File: config.mk
export PLATFORM = asap7
export DESIGN_NAME = obi_fetch_stream
export DESIGN_NICKNAME = d
export VERILOG_FILES = /design/src/rtl/obi_fetch_stream.sv
export SDC_FILE = /design/constraint.sdc
export NUM_CORES = 1
export LEC_CHECK = 0
export BUFFER_PORTS_ARGS = -buffer_cell BUFx2_ASAP7_75t_R
export CORE_AREA = 1 1 20.1 20.3
export CORNER = WC
export DETAILED_ROUTE_END_ITERATION = 16
export DIE_AREA = 0 0 21.1 21.3
export GPL_ROUTABILITY_DRIVEN = 0
export HOLD_SLACK_MARGIN = 15.0
export PLACE_DENSITY = 0.69
export SYNTH_ARGS = -nofsm -noshare
export SYNTH_HDL_FRONTEND = slang
export SYNTH_SLANG_ARGS = --single-unit
File: constraint.sdc
# times in ps, capacitances in fF
create_clock -name clk_i -period 1380 [get_ports clk_i]
set_clock_uncertainty 5 [all_clocks]
set_input_delay 69 -clock clk_i [delete_from_list [all_inputs] [get_ports clk_i]]
set_output_delay 69 -clock clk_i [all_outputs]
set_load 2 [all_outputs]
File: src/rtl/obi_fetch_stream.sv
// Read-only OBI manager: fetches a run of sequential words from SRAM and
// returns them as a valid/ready stream with a last marker.
module obi_fetch_stream #(
  parameter int unsigned AddrWidth      = 32,
  parameter int unsigned DataWidth      = 32,
  parameter int unsigned LenWidth       = 16,
  parameter int unsigned FifoDepth      = 4,
  parameter int unsigned MaxOutstanding = 2
) (
  input  logic                   clk_i,
  input  logic                   rst_i,
  input  logic                   start_i,
  input  logic [AddrWidth-1:0]   base_addr_i,
  input  logic [LenWidth-1:0]    len_i,
  output logic                   busy_o,
  output logic                   done_o,
  output logic                   err_o,
  output logic                   obi_req_o,
  input  logic                   obi_gnt_i,
  output logic [AddrWidth-1:0]   obi_addr_o,
  output logic                   obi_we_o,
  output logic [DataWidth/8-1:0] obi_be_o,
  output logic [DataWidth-1:0]   obi_wdata_o,
  input  logic                   obi_rvalid_i,
  input  logic [DataWidth-1:0]   obi_rdata_i,
  input  logic                   obi_err_i,
  output logic                   data_valid_o,
  input  logic                   data_ready_i,
  output logic [DataWidth-1:0]   data_o,
  output logic                   data_last_o
);

  localparam int unsigned PtrW = (FifoDepth > 1) ? $clog2(FifoDepth) : 1;
  localparam int unsigned CntW = $clog2(FifoDepth + 1);
  localparam int unsigned OutW = $clog2(MaxOutstanding + 1);
  localparam int unsigned SumW = CntW + 1;
  localparam logic [AddrWidth-1:0] Stride = AddrWidth'(DataWidth / 8);

  typedef enum logic [1:0] {
    IDLE,
    FETCH,
    DRAIN
  } state_e;

  state_e                 state_q;
  logic [AddrWidth-1:0]   addr_q;
  logic [LenWidth-1:0]    req_left_q;
  logic [LenWidth-1:0]    pop_left_q;
  logic [OutW-1:0]        outst_q;
  logic [CntW-1:0]        count_q;
  logic [PtrW-1:0]        wptr_q;
  logic [PtrW-1:0]        rptr_q;
  logic [DataWidth-1:0]   mem_q [FifoDepth];
  logic                   busy_q;
  logic                   done_q;
  logic                   err_q;

  logic                   req;
  logic                   gnt_fire;
  logic                   push;
  logic                   pop;
  logic                   start_ok;
  logic [SumW-1:0]        credit_sum;

  // Every granted read reserves a FIFO slot, so a response always has room.
  // Credits only shrink on a grant, which keeps an asserted request stable.
  always_comb begin
    credit_sum = SumW'(outst_q) + SumW'(count_q);
    req        = (state_q == FETCH) && (req_left_q != '0)
                 && (outst_q < OutW'(MaxOutstanding))
                 && (credit_sum < SumW'(FifoDepth));
    gnt_fire   = req && obi_gnt_i;
    pop        = (count_q != '0) && data_ready_i;
    push       = obi_rvalid_i && ((count_q != CntW'(FifoDepth)) || pop);
    start_ok   = start_i && !busy_q && (state_q == IDLE);
  end

  always_ff @(posedge clk_i or posedge rst_i) begin
    if (rst_i) begin
      state_q    <= IDLE;
      addr_q     <= '0;
      req_left_q <= '0;
      pop_left_q <= '0;
      busy_q     <= 1'b0;
      done_q     <= 1'b0;
      err_q      <= 1'b0;
    end else begin
      done_q <= 1'b0;
      if (obi_rvalid_i && obi_err_i) begin
        err_q <= 1'b1;
      end
      if (pop && (pop_left_q != '0)) begin
        pop_left_q <= pop_left_q - LenWidth'(1);
      end
      unique case (state_q)
        IDLE: begin
          busy_q <= 1'b0;
          if (start_ok) begin
            err_q <= 1'b0;
            if (len_i != '0) begin
              addr_q     <= base_addr_i;
              req_left_q <= len_i;
              pop_left_q <= len_i;
              busy_q     <= 1'b1;
              state_q    <= FETCH;
            end else begin
              // Empty transfer: one-cycle busy/done pulse, no bus traffic.
              busy_q <= 1'b1;
              done_q <= 1'b1;
            end
          end
        end
        FETCH: begin
          if (gnt_fire) begin
            addr_q     <= addr_q + Stride;
            req_left_q <= req_left_q - LenWidth'(1);
            if (req_left_q == LenWidth'(1)) begin
              state_q <= DRAIN;
            end
          end
        end
        DRAIN: begin
          if (pop_left_q == '0) begin
            done_q  <= 1'b1;
            busy_q  <= 1'b0;
            state_q <= IDLE;
          end
        end
        default: state_q <= IDLE;
      endcase
    end
  end

  always_ff @(posedge clk_i or posedge rst_i) begin
    if (rst_i) begin
      outst_q <= '0;
    end else begin
      unique case ({gnt_fire, obi_rvalid_i})
        2'b10:   outst_q <= outst_q + OutW'(1);
        2'b01:   if (outst_q != '0) outst_q <= outst_q - OutW'(1);
        default: outst_q <= outst_q;
      endcase
    end
  end

  always_ff @(posedge clk_i) begin
    if (push) begin
      mem_q[wptr_q] <= obi_rdata_i;
    end
  end

  always_ff @(posedge clk_i or posedge rst_i) begin
    if (rst_i) begin
      wptr_q  <= '0;
      rptr_q  <= '0;
      count_q <= '0;
    end else begin
      if (push) begin
        wptr_q <= wptr_q + PtrW'(1);
      end
      if (pop) begin
        rptr_q <= rptr_q + PtrW'(1);
      end
      unique case ({push, pop})
        2'b10:   count_q <= count_q + CntW'(1);
        2'b01:   count_q <= count_q - CntW'(1);
        default: count_q <= count_q;
      endcase
    end
  end

  assign busy_o       = busy_q;
  assign done_o       = done_q;
  assign err_o        = err_q;
  assign obi_req_o    = req;
  assign obi_addr_o   = addr_q;
  assign obi_we_o     = 1'b0;
  assign obi_be_o     = '1;
  assign obi_wdata_o  = '0;
  assign data_valid_o = (count_q != '0);
  assign data_o       = mem_q[rptr_q];
  assign data_last_o  = data_valid_o && (pop_left_q == LenWidth'(1));

endmodule
; ---- Word-level counts from Yosys, hierarchy flattened
; Memories as Yosys holds them, arrays and structs flattened.
; Cells that the tools add are included.
[op_classes]
eq_ne = 15
n_mux = 33
magnitude_cmp = 2
add_sub_neg = 10
n_reduce_logical = 28
[ops]
columns = op, count
row1 = 16-bit two-way mux, 7
row2 = 32-bit two-way mux, 3
row3 = 32-bit case mux with 2 select lines, 1
row4 = 16-bit nonzero test, 3
row5 = "32-bit by 3-bit adder with 32-bit output, second input constant", 1
row6 = "16-bit by 1-bit == test with 1-bit output, second input constant", 2
row7 = 16-bit case mux with 2 select lines, 1
row8 = "16-bit by 1-bit subtractor with 16-bit output, second input constant", 2
row9 = 16-bit zero test, 1
row10 = 2-bit two-way mux, 6
row11 = 1-bit logical AND, 11
row12 = 1-bit two-way mux, 10
row13 = 2-bit nonzero test, 5
row14 = "2-bit inequality test, second input constant", 4
row15 = "2-bit by 1-bit adder with 2-bit output, second input constant", 3
row16 = "2-bit by 1-bit == test with 1-bit output, second input constant", 3
row17 = "2-bit == test, second input constant", 3
row18 = 2-bit case mux with 3 select lines, 1
row19 = 3-bit case mux with 2 select lines, 1
row20 = 5-bit AND reduction, 1
row21 = 2-bit by 3-bit adder with 4-bit output, 1
row22 = "4-bit by 3-bit < comparator with 1-bit output, second input constant", 1
row23 = "2-bit by 1-bit inequality test with 1-bit output, second input constant", 2
row24 = 1-bit case mux with 2 select lines, 2
row25 = 12 further kinds, 13
[totals]
wordCells = 100
mem_bits_rw = 128
in_bits = 87
mem_count = 1
register_bits = 78
[memory_table]
columns = name, words, width, rd, rd_clocked_by_memory_dff, write_ports, line
row1 = mem_q, 4, 32, 1, 0, 1, 53  ; logic [DataWidth-1:0] mem_q [FifoDepth];

; ---- Logic depth before layout (Yosys ltp)
; Gate-level depths: netlist (run 1).
[depth]
ltp_word = 8
depth_mapped = 8

; ---- Least setup slack after synthesis (run 1)
; OpenSTA, ideal clock, no wires.
[synth_path]
path_type = register to register
from = reg addr_q[6], in the netlist obi_addr_o[6]
to = reg addr_q[27], in the netlist obi_addr_o[27]
arrival_ps = 449.7
path_buffers = 1
setup_ps = 40.5
synth_period_minus_slack_ps = 495.2
path_slack_ps = 884.8
required_ps = 1334.5
path_stages_with_launch = 7
cell_sequence = DFFASRHQNx1 OR5x1 OR4x1 BUFx3 OR4x1 AO32x1 AOI22x1
[synth_between]
elab_chain_len = 3
[synth_rtl]
columns = item, line
row1 = start: declaration, 46  ; logic [AddrWidth-1:0] addr_q;
row2 = start signal: assignment, 101  ; addr_q <= base_addr_i;
row3 = start signal: assignment, 115  ; addr_q <= addr_q + Stride;
row4 = 32-bit by 3-bit adder with 32-bit output, 115
row5 = 32-bit two-way mux, 114  ; if (gnt_fire) begin
row6 = 32-bit case mux with 2 select lines, 95  ; unique case (state_q)
; Every way passes these cells. The select of a mux whose other input is x is not followed.
; A chain may end at the register's enable or synchronous reset.

; ---- Worst setup path in the final report (run 1)
[layout_path]
from = reg state_q[0]
to = out obi_req_o
[layout_between]
elab_chain_len = 4
[layout_rtl]
columns = item, line
row1 = start: declaration, 45  ; state_e state_q;
row2 = start signal: assignment, 80  ; state_q <= IDLE;
row3 = start signal: assignment, 105  ; state_q <= FETCH;
row4 = start signal: assignment, 118  ; state_q <= DRAIN;
row5 = 2-bit by 1-bit == test with 1-bit output, 69  ; req = (state_q == FETCH) && (req_left_q != '0)
row6 = 1-bit logical AND, 69
row7 = 1-bit logical AND, 70  ; && (outst_q < OutW'(MaxOutstanding))
row8 = 1-bit logical AND, 71  ; && (credit_sum < SumW'(FifoDepth));
row9 = end: declaration, 18  ; output logic obi_req_o,
; Every way passes these cells.

==> metrics.txt, run 1 <==
outcome=finished, final reports clean; critical-path maximum fanout=43; Total GRT Usage=9.38%; first-pass GRT wire length=5.76 mm; RSZ-0062 raised after global routing=false; Fill cells=1887; top cell type's share of synthesized area=23.0%; drt total wl=3.59 mm; hpwl dp=2.21 mm; peak supply drop=0.00112 V; Slew HR=16.8%; Final Cycle Share=58.2%; clock latency on the worst-skew pair=145 ps; Remaining Overflow, GRT=0; FF+latch count, synth=206; Die ar.=449 µm²; drt wl/cell=1.91 µm; Worst Tran Pin Value=266 ps; Final Util=54.9%; M2 Usage GRT=21.7%; first-pass iteration count of the detailed router=4; CTS max path bufs=3; Synthesis Warnings=1; post-synthesis cell count=1274; H-tree levels=1; WS Path Type=reg2out; Initial Util=44.4%; Final Max Slew Viols=0; max frequency=1.24 GHz; largest net degree at the start of global routing=74; commonest non-fill, non-tap cell in the layout=BUFx2; worst hold path class=in2reg; die span in y=21.3 µm; Power Total=722 µW; CTS tree=done; Post-DRT Antenna Nets=0; Std-Cell Core Area=365 µm²; vias in the first global route=12.1k; Hold Buf Count CTS=259; setup TNS=0 ps; main area contributors after synthesis=DFFHQNx1, DFFASRHQNx1, AO21x1; Nets=1806; Crit. End Element=output port; Final setup viols=0; fin crit period=803 ps; Synth Cell Area=162 µm²; leakage=2180 nW; area grow syn2layout=23.7%; flop2flop setup slack=625 ps; dominant cell type by area after synthesis=DFFHQNx1; Distinct cells, synth=33; gr busiest metal=M2; root buffer cell=BUFx4; Clock Pin Slew Worst Setup and Hold Paths=23 ps; Setup crit start kind=register; PD cells=3600 nW/µm²; most frequent cells in the layout=BUFx2, AO21x1, INVx1; GRT M3 Usage=19.5%; Chip Width=21.1 µm; Worst EP arrival=729 ps; Port Buffers=156; clk sinks=206; Rows=71; GR Layer Usage M4=2.46%; Num CTS Buffers=26; DRC=0; Max Cap Viol=0; initial DRC count=302; setup bufs post-CTS=0; sequential share of the synthesized area=41.3%; ant diodes=0; PostCTS Resize Cnt=0; vias per cell=6.93; Synth Area per Inst=0.127 µm²; I/O Pins=194; Hold Vio Cnt, Final=0; share of cells above drive strength 1=35.9%; DR vias=13.0k; data required time of the worst path=1306 ps
worst max-delay path: stages (launching register included):
cell	delay, ps
DFFASRHQNx1	126
INVx1	39
BUFx2	102
NAND2x1	62
BUFx3	105
OR3x1	73
AOI21x1	26
BUFx2	38
cells by family (layout without fill, tap and decap cells):
| group | Yosys count | in the layout | share of synthesized area [%] |
|---|---|---|---|
| xor gates and xnor gates | 18 | 18 | 1.78 |
| other | 2 | 115 | 0.0540 |
| buffers and inverters | 270 | 622 | 9.72 |
| AOI/OAI and AO/OA | 423 | 423 | 27.3 |
| and+or+nand+nor | 355 | 355 | 19.9 |
| DFF | 206 | 206 | 41.3 |
report_power, final:
group          switching [mW]  internal, mW  leakage [nW]
Sequential             0.0472         0.229           585
Clock                  0.0512        0.0723           127
Combinational           0.149         0.172          1470
Total                   0.247         0.473          2180
area by class of cell:
class                   instances  area, µm²  area share, %
clock buffers                  44       6.79           3.39
clock inverters                 4      0.204          0.102
inverters                     138       6.07           3.03
multi-input cells             796       79.4           39.6
flip-flops and latches        206       66.9           33.4
well taps                     142       4.14           2.07
tie cells                     115       5.03           2.51
repair buffers                436       32.0           15.9
per-stage QoR:
step	hold slack, ps	area [µm²]	setup WS, ps	instances
after floorplan	68.6	167	885	1387
after global placement	80.2	174	652	1569
after detailed placement	83.2	174	640	1569
after CTS	16.8	200	581	1876
after global routing	15.9	200	547	1881
final	25.0	200	577	1881
metal layers:
layer  wire, µm  up-vias
M1            -     5102
M2         1330     6961
M3         1760      811
M4          365      155
M5          128        0
M6            0        0
M7            0        -
synth_stat cells (all sizes together):
master / number
AND5: 4
OAI22: 9
AND3: 22
NOR3: 1
NAND3: 2
TIELO: 1
OR5: 8
OR3: 34
OAI21: 26
AOI22: 30
BUF: 132
AO32: 31
AND4: 20
AOI21: 13
XOR2: 6
OR4: 18
DFFASRHQN: 78
OA22: 4
AOI211: 2
TIEHI: 1
NOR2: 136
AND2: 22
INV: 138
AO21: 206
DFFHQN: 128
OA21: 49
AO221: 5
OA211: 38
XNOR2: 12
AO22: 10
NAND2: 77
OR2: 11
worst paths after layout:
path	end	depth (start not counted)	from
setup / recovery	obi_req_o	7	state_q[0]
hold / removal	obi_addr_o[19]	6	base_addr_i[19]
setup reg to reg	obi_addr_o[10]	6	count_q[0]
hold reg to reg	obi_addr_o[31]	1	obi_addr_o[31]
max in group asynchronous	pop_left_q[6]	5	rst_i
min in group asynchronous	wptr_q[0]	4	rst_i
registers in the layout (all words and copies together), names as in the netlist:
| name | cells |
|---|---|
| busy_o | 1 |
| mem_q | 128 |
| req_left_q | 16 |
| wptr_q | 2 |
| count_q | 3 |
| rptr_q | 2 |
| state_q | 2 |
| outst_q | 2 |
| err_o | 1 |
| obi_addr_o | 32 |
| done_o | 1 |
| pop_left_q | 16 |
(Power assumes the default switching activity.)
==> run 2: changes to the inputs <==
Settings changed: PLACE_DENSITY 0.69 to 0.71.
Clock period 1380 ps to 700 ps, I/O delays scaled along.
==> run 2 against run 1 <==
- sequential cell count unchanged
- clock power up 90%
- via count up 6.2%
- largest power group unchanged
- highest routed layer unchanged
- register-to-register slack worse by 540 ps
- combinational power up 100%
==> metrics.txt, run 2 (same netlist as run 1, synthesis figures left out) <==
clock share of power=16.3% (was 17.1%); P_int=940 µW (was 473 µW); Worst EP arrival=599 ps (was 729 ps); RSZ-0062 raised after global routing=false (unchanged); largest net degree at the start of global routing=81 (was 74); Power Total=1.44 mW (was 722 µW); H-tree levels=1 (unchanged); Final Util=57.6% (was 54.9%); Final Max Slew Viols=0 (unchanged); die span in y=21.3 µm (unchanged); commonest non-fill, non-tap cell in the layout=BUFx2 (unchanged); Seq pwr share=38.0% (was 38.3%); peak supply drop=0.00230 V (was 0.00112 V); Final setup viols=0 (unchanged); ant diodes=0 (unchanged); Largest register FFs=128 (unchanged); worst hold path class=in2reg (unchanged); Std-Cell Core Area=365 µm² (unchanged); hold_ws=21.5 ps (was 25.0 ps); area grow syn2layout=29.8% (was 23.7%); Remaining Overflow, GRT=0 (unchanged); Num CTS Buffers=27 (was 26); M4 wire length=406 µm (was 365 µm); Biggest register=mem_q (unchanged); clock latency on the worst-skew pair=148 ps (was 145 ps); routed wl M3=1.89 mm (was 1.76 mm); vias per cell=6.86 (was 6.93); Post-DRT Antenna Nets=0 (unchanged); setup TNS=0 ps (unchanged); first-pass GRT wire length=5.99 mm (was 5.76 mm); drt total wl=3.83 mm (was 3.59 mm); Worst Tran Pin Value=237 ps (was 266 ps); drt wl/cell=1.90 µm (was 1.91 µm); DRT M2 WL=1.36 mm (was 1.33 mm); clk sinks=206 (unchanged); data required time of the worst path=660 ps (was 1306 ps); DR vias=13.8k (was 13.0k); CTS max path bufs=3 (unchanged); Rows=71 (unchanged); fin crit period=639 ps; leakage=2350 nW (was 2180 nW); outcome=finished, final reports clean (unchanged); Crit. End Element=output port (unchanged); Net Sw Power=495 µW (was 247 µW); vias in the first global route=12.5k (was 12.1k); Setup WS post-layout=60.9 ps (was 577 ps); critical-path maximum fanout=24 (was 43); Slew HR=25.9% (was 16.8%); Place WS=145 ps (was 640 ps); Setup crit start kind=register (unchanged); root buffer cell=BUFx4 (unchanged); Final Cycle Share=91.3%; I/O Pins=194 (unchanged); Nets=1941 (was 1806); first-pass iteration count of the detailed router=4 (unchanged); Port Buffers=156 (unchanged); Hold Vio Cnt, Final=0 (unchanged); DRC=0 (unchanged); hpwl dp=2.27 mm (was 2.21 mm); max frequency=1.56 GHz; Max Cap Viol=0 (unchanged); initial DRC count=360 (was 302); Clock Pin Slew Worst Setup and Hold Paths=25 ps (was 23 ps); CTS tree=done (unchanged); setup bufs post-CTS=0 (unchanged); Chip Width=21.1 µm (unchanged); Comb pwr share=45.7% (was 44.6%); most frequent cells in the layout=BUFx2, AO21x1, INVx1 (unchanged); WS Path Type=reg2out (unchanged); Initial Util=44.4% (unchanged); share of cells above drive strength 1=40.7% (was 35.9%); PD cells=6830 nW/µm² (was 3600 nW/µm²); Die ar.=449 µm² (unchanged); Sw Share=34.4% (was 34.2%); Total GRT Usage=9.71% (was 9.38%)
-- run 2: final cells by class --
cell class	count	area (µm²)
clock inverter	2	0.204
tie	115	5.03
sequential	206	66.9
tap	142	4.14
clock buffer	47	6.59
inverter	138	6.07
fill	1726	155
multi-input combinational	796	79.4
timing repair buffer	570	42.1
-- run 2: path summary, 6_finish.rpt --
kind,startpoint,end,slack (ps),depth (start not counted)
setup reg to reg,state_q[0],obi_addr_o[31],87,7
setup / recovery,state_q[0],obi_req_o,61,6
hold reg to reg,outst_q[0],outst_q[1],84,1
hold / removal,base_addr_i[29],obi_addr_o[29],21,7
min in group asynchronous,rst_i,pop_left_q[13],38,7
max in group asynchronous,rst_i,obi_addr_o[12],597,7
-- run 2: timing repair --
item                       CTS  global route
hold endpoints to repair   250           121
setup endpoints to repair    0             0
hold buffers               327            63
-- run 2: power groups by stage --
stage / logic, mW / clock network, mW / registers (mW)
4_1_cts: 0.647 / 0.237 / 0.545
3_5_place_dp: 0.591 / 0 / 0.552
3_3_place_gp: 0.587 / 0 / 0.551
6_report: 0.657 / 0.235 / 0.546
2_1_floorplan: 0.500 / 0 / 0.541
5_1_grt: 0.691 / 0.247 / 0.554
-- run 2: worst max-delay path, cell delays in order, from the launching register on --
cell,delay (ps)
DFFASRHQNx1,129
INVx1,68
NAND2x1,28
BUFx2,84
OR3x1,72
AOI21x1,24
BUFx2,37
-- run 2: layer usage --
layer	vias up	share of wire (%)	track usage (%)
M1	5372	-	-
M2	7298	36	22.7
M3	990	49	19.9
M4	173	11	2.03
M5	0	4.3	2.68
M6	0	0	0
M7	-	0	0
-- run 2: metrics by stage --
stage	instances	area, µm²
floorplan	1387	167
global placement	1577	175
detailed placement	1577	175
CTS	1953	206
global route	2016	210
finish	2016	210
